## src/rtl/y86_pkg.sv

```systemverilog
// Shared Y86-64 constants: instruction codes, one-hot status codes and sequencer states.
package y86_pkg;

  localparam logic [3:0] I_HALT  = 4'h0;
  localparam logic [3:0] I_NOP   = 4'h1;
  localparam logic [3:0] I_CMOV  = 4'h2;
  localparam logic [3:0] I_IRMOV = 4'h3;
  localparam logic [3:0] I_RMMOV = 4'h4;
  localparam logic [3:0] I_MRMOV = 4'h5;
  localparam logic [3:0] I_OPQ   = 4'h6;
  localparam logic [3:0] I_JXX   = 4'h7;
  localparam logic [3:0] I_CALL  = 4'h8;
  localparam logic [3:0] I_RET   = 4'h9;
  localparam logic [3:0] I_PUSH  = 4'hA;
  localparam logic [3:0] I_POP   = 4'hB;

  localparam logic [3:0] STAT_AOK = 4'b0001;
  localparam logic [3:0] STAT_HLT = 4'b0010;
  localparam logic [3:0] STAT_ADR = 4'b0100;
  localparam logic [3:0] STAT_INS = 4'b1000;

  typedef enum logic [1:0] {
    ST_IDLE   = 2'd0,
    ST_RUN    = 2'd1,
    ST_HALTED = 2'd2,
    ST_FAULT  = 2'd3
  } seq_state_e;

endpackage

```

## src/rtl/pc_select.sv

```systemverilog
// Combinational next-PC mux: call and taken jumps go to valC, ret to valM, all else valP.
module pc_select
  import y86_pkg::*;
(
  input  logic [3:0]  icode,
  input  logic        cnd,
  input  logic [63:0] valC,
  input  logic [63:0] valP,
  input  logic [63:0] valM,
  output logic [63:0] next_pc
);

  always_comb begin
    next_pc = valP;
    case (icode)
      I_CALL:  next_pc = valC;
      I_JXX:   next_pc = cnd ? valC : valP;
      I_RET:   next_pc = valM;
      default: next_pc = valP;
    endcase
  end

endmodule

```

## src/rtl/seq_pc_control.sv

```systemverilog
// PC sequencer for the SEQ Y86-64 core: owns the PC, status, run/step FSM and
// retired-instruction / RUN-cycle counters.
//
// state  | meaning
// IDLE   | waiting for start after reset
// RUN    | executing, free-run or one instruction per step
// HALTED | halt retired-less stop; only reset leaves
// FAULT  | address or instruction fault; only reset leaves
module seq_pc_control
  import y86_pkg::*;
#(
  parameter logic [63:0] RESET_PC = 64'h0,
  parameter int          CNT_W    = 32
) (
  input  logic             clk,
  input  logic             reset,
  input  logic             start,
  input  logic             step_mode,
  input  logic             step,
  input  logic [3:0]       icode,
  input  logic             cnd,
  input  logic [63:0]      valC,
  input  logic [63:0]      valP,
  input  logic [63:0]      valM,
  input  logic [3:0]       stat_f,
  input  logic             dmem_err,
  output logic [63:0]      pc,
  output logic             commit,
  output logic [3:0]       stat,
  output logic [1:0]       state,
  output logic [CNT_W-1:0] instr_cnt,
  output logic [CNT_W-1:0] cycle_cnt
);

  seq_state_e       state_q, state_d;
  logic [63:0]      pc_q, pc_d;
  logic [3:0]       stat_q, stat_d;
  logic [CNT_W-1:0] instr_q, instr_d;
  logic [CNT_W-1:0] cycle_q, cycle_d;
  logic [63:0]      next_pc;
  logic             go;

  pc_select u_pc_select (
    .icode   (icode),
    .cnd     (cnd),
    .valC    (valC),
    .valP    (valP),
    .valM    (valM),
    .next_pc (next_pc)
  );

  assign go = (state_q == ST_RUN) && (!step_mode || step);

  always_comb begin
    state_d = state_q;
    pc_d    = pc_q;
    stat_d  = stat_q;
    instr_d = instr_q;
    cycle_d = cycle_q;
    commit  = 1'b0;
    case (state_q)
      ST_IDLE: begin
        if (start) state_d = ST_RUN;
      end
      ST_RUN: begin
        cycle_d = cycle_q + CNT_W'(1);
        if (go) begin
          // Fault checks outrank halt; pc holds on the offending instruction.
          if (stat_f[3] || stat_f[2]) begin
            state_d = ST_FAULT;
            stat_d  = stat_f;
          end else if (dmem_err) begin
            state_d = ST_FAULT;
            stat_d  = STAT_ADR;
          end else if (icode == I_HALT || stat_f[1]) begin
            state_d = ST_HALTED;
            stat_d  = STAT_HLT;
          end else begin
            commit  = 1'b1;
            pc_d    = next_pc;
            instr_d = instr_q + CNT_W'(1);
          end
        end
      end
      default: ;
    endcase
  end

  always_ff @(posedge clk or posedge reset) begin
    if (reset) begin
      state_q <= ST_IDLE;
      pc_q    <= RESET_PC;
      stat_q  <= STAT_AOK;
      instr_q <= '0;
      cycle_q <= '0;
    end else begin
      state_q <= state_d;
      pc_q    <= pc_d;
      stat_q  <= stat_d;
      instr_q <= instr_d;
      cycle_q <= cycle_d;
    end
  end

  assign pc        = pc_q;
  assign stat      = stat_q;
  assign state     = state_q;
  assign instr_cnt = instr_q;
  assign cycle_cnt = cycle_q;

endmodule

```

## config.mk

```make
export PLATFORM = ihp-sg13g2
export DESIGN_NAME = seq_pc_control
export DESIGN_NICKNAME = d
export VERILOG_FILES = /design/src/rtl/y86_pkg.sv /design/src/rtl/pc_select.sv /design/src/rtl/seq_pc_control.sv
export SDC_FILE = /design/constraint.sdc
export NUM_CORES = 1
export LEC_CHECK = 0
export ABC_AREA = 1
export BUFFER_PORTS_ARGS = -buffer_cell sg13g2_buf_2
export CAP_MARGIN = 30
export CORE_MARGIN = 20
export CORE_UTILIZATION = 40
export DETAILED_ROUTE_END_ITERATION = 8
export GPL_TIMING_DRIVEN = 0
export PLACE_DENSITY = 0.81
export SYNTH_ARGS = -nofsm -noshare
export SYNTH_HDL_FRONTEND = slang
export SYNTH_SLANG_ARGS = --single-unit
```

## constraint.sdc

```tcl
create_clock -name clk -period 2.7 [get_ports clk]
set_input_delay 0.135 -clock clk [delete_from_list [all_inputs] [get_ports clk]]
set_output_delay 0.135 -clock clk [all_outputs]
set_load 0.1 [all_outputs]
```

# After elaboration in Yosys (flattened, before gate mapping)
# Index checks and enable logic that the tools add are counted.
dict set report totals {
  reg_bits 134
  latch_bits 0
  ramBits 0
  rom_bits 0
  out_inout_bits 135
  elab_cells 45
  mem_count 0
}
dict set report classes {
  n_addsub 2
  multipliers 0
  div 0
  magnitude_cmp 0
  n_eq_ne 7
  shift 0
  n_mux 16
  bitwise 3
  reduce_logical 12
}
# cell n
set ops {}
lappend ops {{$pmux 64 s3} 1}
lappend ops {{$add 32x1->32 const B} 2}
lappend ops {{$mux 64} 1}
lappend ops {{$mux 4} 3}
lappend ops {{$mux 2} 5}
lappend ops {{$eq 4x4->1 const B} 2}
lappend ops {{$mux 1} 5}
lappend ops {{$reduce_and 5->1} 1}
lappend ops {{$eq 4x3->1 const B} 1}
lappend ops {{$logic_not 4->1} 1}
lappend ops {{$ne 2x2->1 const B} 2}
lappend ops {{$ne 4x2->1 const B} 1}
lappend ops {{$pmux 2 s2} 1}
lappend ops {{$reduce_and 4->1} 1}
lappend ops {{$logic_or 1x1->1} 3}
lappend ops {{$not 1->1} 3}
lappend ops {{$reduce_and 3->1} 1}
lappend ops {{$reduce_bool 3->1} 1}
lappend ops {{$eq 2x1->1 const B} 1}
lappend ops {{$logic_not 2->1} 1}
lappend ops {{$reduce_bool 2->1} 1}
lappend ops {{$logic_and 1x1->1} 1}
lappend ops {{$logic_not 1->1} 1}

# Depth between registers and ports, before layout
# Gate-level depths: netlist (run 1).
dict set report depth {
  depth_word 7
  depth_mapped 13
}

# By module
# From an unflattened synthesis (run 1), not the netlist that was laid out.
dict set report unflattened {
  hier_cells 716
  hier_area_um2 12860.4
}
# module n_inst cells_each area_each_um2
set modules_own_cells {}
lappend modules_own_cells {seq_pc_control 1 420 9912.0}
lappend modules_own_cells {pc_select 1 296 2948.4}

# Worst setup path after synthesis (run 1)
# Ideal clock, no wire load.
dict set report synth_path {
  path_kind {reg2reg}
  from {register state_q[0] (netlist: state[0])}
  to {register instr_q[10] (netlist: instr_cnt[10])}
  setup_time_ns 0.138
  arrival_time_ns 1.812
  t_required_ns 2.562
  setup_slack_ns 0.749
  path_stages_with_launch 11
  n_path_buf 0
  period_less_slack_ns 1.951
  path_cell_list {dfrbpq_1 -> inv_1 -> nor2_1 -> inv_1 -> a21oi_1 -> nand2_2 -> inv_1 -> nand2_1 -> nor2b_1 -> nand2_1 -> xnor2_1}
}
dict set report synth_via {
  elab_chain_len 3
}
# item line_no
set synth_lines {}
lappend synth_lines {{from (decl)} seq_pc_control.sv:35} ;# seq_state_e state_q, state_d;
lappend synth_lines {{from (signal assigned)} seq_pc_control.sv:97} ;# state_q <= state_d;
lappend synth_lines {{$eq 2x1->1 *} {seq_pc_control.sv:52, seq_pc_control.sv:61}}
lappend synth_lines {{$logic_and 1x1->1} seq_pc_control.sv:52} ;# assign go = (state_q == ST_RUN) && (!step_mode || step);
lappend synth_lines {{$reduce_and 5->1 (no line) *} -}
lappend synth_lines {{to (signal assigned)} seq_pc_control.sv:100} ;# instr_q <= instr_d;
lappend synth_lines {{to (decl)} seq_pc_control.sv:38} ;# logic [CNT_W-1:0] instr_q, instr_d;
# Every way passes the cells marked *; elsewhere a longest branch is shown, timed or not.
# A chain may end at the register's enable or synchronous reset.

# Worst setup path in the final report (run 1)
dict set report layout_path {
  from {register state_q[0] (netlist: state[0])}
  to {register pc_q[31] (netlist: pc[31])}
}
dict set report layout_via {
  elab_chain_len 3
}
# item line_no
set layout_lines {}
lappend layout_lines {{$eq 2x1->1 *} {seq_pc_control.sv:52, seq_pc_control.sv:61}}
lappend layout_lines {{$logic_and 1x1->1} seq_pc_control.sv:52}
lappend layout_lines {{$reduce_and 5->1 (no line) *} -}
lappend layout_lines {{to (signal assigned)} seq_pc_control.sv:98} ;# pc_q <= pc_d;
lappend layout_lines {{to (decl)} seq_pc_control.sv:36} ;# logic [63:0] pc_q, pc_d;
# Marked as above.

==> qor.yml, run 1 <==
violations: "fanout limit"
min_period_ns: 2.39
outcome: "complete, but fails checks"
cts_sinks: 134
ys_seq_area_frac: 0.563
highest_layer: "Metal5"
setup_slack_ns: 0.315
yosysWarnings: 1
clkPwrFrac: 0.459
intPower_mw: 4.50
synth.distinct_cells: 25
placed_area_sq_um: 15200
grt_max_degree: 17
vias_per_cell: 6.15
worstMarginPinSlew_ns: 0.343
startpoint_type: "flop"
antenna_left: 0
overflow: 0
slew_headroom: 0.863
rsz0062_at_grt: "false"
final_cell_mix: "buf_2, dfrbpq_1, inv_1"
ys_seq_elements: 134
cp.arrival_ns: 2.63
slowest_stage: "dlygate4sd3_1"
die_w_um: 211
drt-metal2-wl_um: 22400
dp_hpwl_um: 32100
multi_input_area_sq_um: 4200
clock_latency_ns: 0.37
antenna_found_initial: 0
finalSetupViolCount: 0
htreeDepth: 5
hold_violations: 0
seq_area_sq_um: 6560
clockBufferDepth: 3
pwr-share-comb: 0.072
ir_worst_vdd_mv: 6.29
cts_made_buffers: 49
criticalPathCategory: "flop to flop"
fillers: 1292
skew_ns: 0.00705
design_area_sq_um: 18400
routabilityCongestion: 0.600
cellLeakagePower_nw: 801
num_antenna_cells: 0
layout_commonest_cell: "buf_2"
slew_viol_final: 0
path_max_fanout: 8
p_seq_frac: 0.469
cts_setup_buffers: 0
drt_iter0_markers: 561
post-route-period-util: 0.883
clock-root-buffer: "buf_8"
port_buffers: 341
finalWirelength_um: 43100
dp_slack_ns: 0.571
area_growth_pct: 57.9
required_ns: 2.95
grt_pass1_vias: 7546
wl_per_cell_um: 34.7
syn_nets: 888
drv_fanout: 1
holdCritPathClass: "primary input to flop"
tap_cells: 0
start_util: 0.411
synth_cells: 681
core_sq_um: 28300
worst_path_most_repeated_cell: "buf_1"
first_pass_iters: 5
clkTransAtPathRegs_ns: 0.03
end_kind: "flop"
cts_tree: "built"
cap_violations: 0
swShare: 0.179
die_area_sq_um: 44400
io_pins: 342
syn_area_sq_um: 11700
syn_area_per_cell_sq_um: 17.1
drive_above_1_share: 0.333
critical-path-max-stage-delay_ns: 0.39
num_vias: 7643
fin_nets: 1445
p_sw_mw: 0.981
p_per_area_nw_per_um2: 298
num_rows: 44
fp.dieH_um: 211
route.detailed.drc: 0
fmax_mhz: 419
grt_usage: 0.126
crit_chain: "inv_1 > nor2_1 > inv_1 > a21oi_1 > nand2_2 > buf_1 > buf_2 > buf_1 > buf_1 > buf_1 > buf_1 > a22oi_1 > dlygate4sd3_1"
grt_pass1_wl_um: 61700
metal3_length_um: 17400
dr_wl_metal4_um: 3300
[area by class of cell]
class | instances | share of cell area
buffer | 39 | 0.0158
clock buffer | 49 | 0.0817
clock inverter | 6 | 0.00177
inverter | 111 | 0.0328
multi-input combinational | 397 | 0.228
sequential | 134 | 0.357
timing repair buffer | 506 | 0.283
[power groups by stage]
stage	sequential, mW	clock (mW)	combinational, mW
4_1_cts	2.57	2.52	0.381
6_report	2.57	2.51	0.396
3_5_place_dp	2.59	0	0.310
3_3_place_gp	2.61	0	0.289
2_1_floorplan	2.68	0	0.0654
5_1_grt	2.57	2.64	0.415
[cell usage after synthesis, drive strengths merged]
| cell | n | area share |
|---|---|---|
| nand4 | 7 | 0.0065 |
| inv | 111 | 0.052 |
| nor2b | 10 | 0.0081 |
| nor2 | 35 | 0.024 |
| nand3 | 18 | 0.014 |
| a22oi | 85 | 0.079 |
| xor2 | 14 | 0.017 |
| dfrbpq | 134 | 0.56 |
| a221oi | 44 | 0.055 |
| nor3 | 20 | 0.021 |
| buf | 39 | 0.025 |
| a21o | 1 | 0.0011 |
| nor4 | 1 | 0.00093 |
| nand2b | 3 | 0.0028 |
| and3 | 1 | 0.0011 |
| nand2 | 84 | 0.054 |
| a21oi | 35 | 0.027 |
| xnor2 | 38 | 0.047 |
| and2 | 1 | 0.00078 |
[metrics by stage]
stage,power (mW),std cells,util,TNS [ns],hold WS (ns)
after floorplan,2.75,681,-,0,0.243
after detailed placement,2.90,1084,0.536,0,0.271
after CTS,5.47,1238,0.648,0,0.0000402
final,5.48,1242,0.650,0,0.0106
after global routing,5.62,1242,0.650,0,0.000147
after global placement,2.90,1022,0.520,-107.41,0.266
[critical path, delay by kind of cell, from the launching register on]
kind | cells | cell delay, ns
AOI/OAI and AO/OA | 2 | 0.29
DFF | 1 | 0.17
buffers and inverters | 9 | 1.57
and+or+nand+nor | 2 | 0.23
[logic make-up (layout without fill, tap and decap cells)]
family	count (synthesis)	in the layout	share of synthesized area
compound gates	165	165	0.162
xor+xnor	52	52	0.0648
buf+inv	150	711	0.0768
flops	134	134	0.563
simple gates	180	180	0.133
[worst paths after layout]
path                                    start            end  slack (ns)  cells after the start
worst max-delay path                 state[0]         pc[31]        0.31                     13
worst min-delay path                 valC[54]         pc[54]        0.01                      3
worst max register to register       state[0]         pc[31]        0.31                     13
worst min register to register  cycle_cnt[31]  cycle_cnt[31]        0.27                      1
max in group asynchronous               reset  instr_cnt[11]        1.60                      7
min in group asynchronous               reset         pc[51]        0.28                      4
[sequential cells by signal, indices dropped and copies added (netlist names)]
name and flops:
instr_cnt 32, cycle_cnt 32, pc 64, stat 4
state 2
[what timing repair did]
| item | 4_1_cts | 5_1_grt |
|---|---|---|
| hold buffers | 99 | 3 |
| gates resized for setup | 0 | 1 |
| hold endpoints to repair | 65 | 3 |
| setup endpoints to repair | 0 | 1 |
[routing by layer]
| metal | GRT usage | vias up |
|---|---|---|
| Metal5 | 0 | - |
| Metal4 | 0.0167 | 8 |
| Metal3 | 0.182 | 388 |
| Metal2 | 0.325 | 3678 |
| Metal1 | - | 3569 |
(Power assumes the default switching activity.)
==> run 2: changes to the inputs <==
Settings changed: CORE_UTILIZATION 40 to 43, PLACE_DENSITY 0.81 to 0.76.
==> qor.yml, run 2 (synthesized netlist as in run 1, its figures left out) <==
cp.arrival_ns: 2.66  # was 2.63 ns
rsz0062_at_grt: "false"  # unchanged
grt_max_degree: 17  # unchanged
drv_fanout: 1  # unchanged
antenna_left: 0  # unchanged
wl_per_cell_um: 34.2  # was 34.7 um
num_rows: 42  # was 44
startpoint_type: "flop"  # unchanged
path_max_fanout: 8  # unchanged
fin_nets: 1449  # was 1445
area_growth_pct: 58.7  # was 57.9%
hold_depth: 3  # unchanged
fp.dieH_um: 205  # was 211 um
post-route-period-util: 0.892  # was 0.883
final_cell_mix: "buf_2, dfrbpq_1, inv_1"  # unchanged
finalWirelength_um: 42600  # was 43100 um
cp_num_buf_inv: 9  # unchanged
skew_ns: 0.00482  # was 0.00705 ns
end_kind: "flop"  # unchanged
cts_setup_buffers: 0  # unchanged
criticalPathCategory: "flop to flop"  # unchanged
slowest_stage: "dlygate4sd3_1"  # unchanged
overflow: 0  # unchanged
finalSetupViolCount: 0  # unchanged
cp-startpoint: "state[0]"  # unchanged
dp_slack_ns: 0.639  # was 0.571 ns
fmax_mhz: 415  # was 419 MHz
die_area_sq_um: 41900  # was 44400 sq um
clock_latency_ns: 0.37  # about the same
cap_violations: 0  # unchanged
min_period_ns: 2.41  # was 2.39 ns
cts_sinks: 134  # unchanged
grt_pass1_vias: 7625  # was 7546
rr_worst_depth: 13  # unchanged
port_buffers: 341  # unchanged
r2r_end: "pc[28]"  # was pc[31]
drt-metal2-wl_um: 21900  # was 22400 um
dp_hpwl_um: 31600  # was 32100 um
r2r-start: "state[0]"  # unchanged
core_sq_um: 26100  # was 28300 sq um
start_util: 0.447  # was 0.411
io_pins: 342  # unchanged
slew_headroom: 0.854  # was 0.863
num_antenna_cells: 0  # unchanged
rrSetupSlack_ns: 0.29  # was 0.31 ns
drive_above_1_share: 0.332  # was 0.333
holdWs_ns: 0.0141  # was 0.0106 ns
layout_commonest_cell: "buf_2"  # unchanged
slew_viol_final: 0  # unchanged
clock-root-buffer: "buf_8"  # unchanged
clockBufferDepth: 3  # unchanged
dr_wl_metal4_um: 3200  # was 3300 um
hold_violations: 0  # unchanged
cts_made_buffers: 49  # unchanged
path_delay_family: "buffers and inverters"  # unchanged
setup_tns_ns: 0  # unchanged
cellLeakagePower_nw: 655  # was 801 nW
critical-path-max-stage-delay_ns: 0.39  # about the same
worst_path_most_repeated_cell: "buf_1"  # unchanged
largest_register_ffs: 64  # unchanged
holdCritPathClass: "primary input to flop"  # unchanged
metal3_length_um: 17500  # was 17400 um
grt_pass1_wl_um: 61500  # was 61700 um
antenna_found_initial: 0  # unchanged
route.detailed.drc: 0  # unchanged
critical_path_depth: 13  # unchanged
p_per_area_nw_per_um2: 296  # was 298 nW/um^2
drt_iter0_markers: 509  # was 561
cp-endpoint: "pc[28]"  # was pc[31]
crit_chain: "inv_1 > nor2_1 > inv_1 > a21oi_1 > nand2_2 > buf_1 > buf_1 > buf_1 > buf_1 > buf_1 > buf_1 > a22oi_1 > dlygate4sd3_1"  # was inv_1 > nor2_1 > inv_1 > a21oi_1 > nand2_2 > buf_1 > buf_2 > buf_1 > buf_1 > buf_1 > buf_1 > a22oi_1 > dlygate4sd3_1
tap_cells: 0  # unchanged
violations: "fanout limit"  # unchanged
grt_usage: 0.133  # was 0.126
ir_worst_vdd_mv: 7.29  # was 6.29 mV
worstMarginPinSlew_ns: 0.366  # was 0.343 ns
htreeDepth: 5  # unchanged
required_ns: 2.95  # about the same
cts_tree: "built"  # unchanged
num_vias: 7633  # was 7643
die_w_um: 205  # was 211 um
first_pass_iters: 5  # unchanged
clkTransAtPathRegs_ns: 0.03  # about the same
outcome: "complete, but fails checks"  # unchanged
vias_per_cell: 6.13  # was 6.15
setup_slack_ns: 0.292  # was 0.315 ns
routabilityCongestion: 0.597  # was 0.600
-- run 2: per-layer routing --
metal,track usage,vias up,share of wire
Metal3,0.193,407,0.41
Metal2,0.348,3624,0.51
Metal4,0.0118,6,0.075
Metal5,0,-,0.00019
Metal1,-,3596,-
-- run 2: worst min-delay path by stage --
stage	to	startpoint	slack [ns]
5_1_grt	pc[36]	valC[36]	0.006
2_1_floorplan	pc[0]	valC[0]	0.24
3_3_place_gp	instr_cnt[31]	instr_cnt[31]	0.27
6_report	pc[29]	valC[29]	0.01
3_5_place_dp	instr_cnt[31]	instr_cnt[31]	0.28
4_1_cts	pc[39]	valP[39]	0.0009
-- run 2: stage by stage --
stage	total power, mW	utilization	cells	cell area, sq um
final	5.48	0.710	1246	18500
after global routing	5.62	0.710	1246	18500
after CTS	5.47	0.708	1243	18400
after detailed placement	2.90	0.583	1083	15200
after global placement	2.90	0.566	1022	14800
after floorplan	2.75	-	681	11700
-- run 2: layout make-up --
cell class / instances / area (sq um)
clock inverters: 6 / 32.7
plain buffers: 39 / 290
fillers: 1103 / 7570
flip-flops and latches: 134 / 6560
inverters: 111 / 604
clock buffers: 49 / 1500
repair buffers: 510 / 5300
multi-input cells: 397 / 4200
-- run 2: worst min-delay path, cell delays in order --
cell     delay [ns]
buf_2          0.06
a22oi_1        0.08
a22oi_1        0.07
-- run 2: where the power goes --
group,switching (mW),internal [mW],total [mW]
combinational,0.218,0.181,0.399
clock,0.750,1.76,2.51
sequential,0.00922,2.56,2.57
-- run 2: what timing repair did --
| item | 4_1_cts | 5_1_grt |
|---|---|---|
| resized for setup | 0 | 1 |
| hold endpoints to repair | 67 | 2 |
| hold buffers | 105 | 3 |
| endpoints found under the setup margin | 0 | 1 |
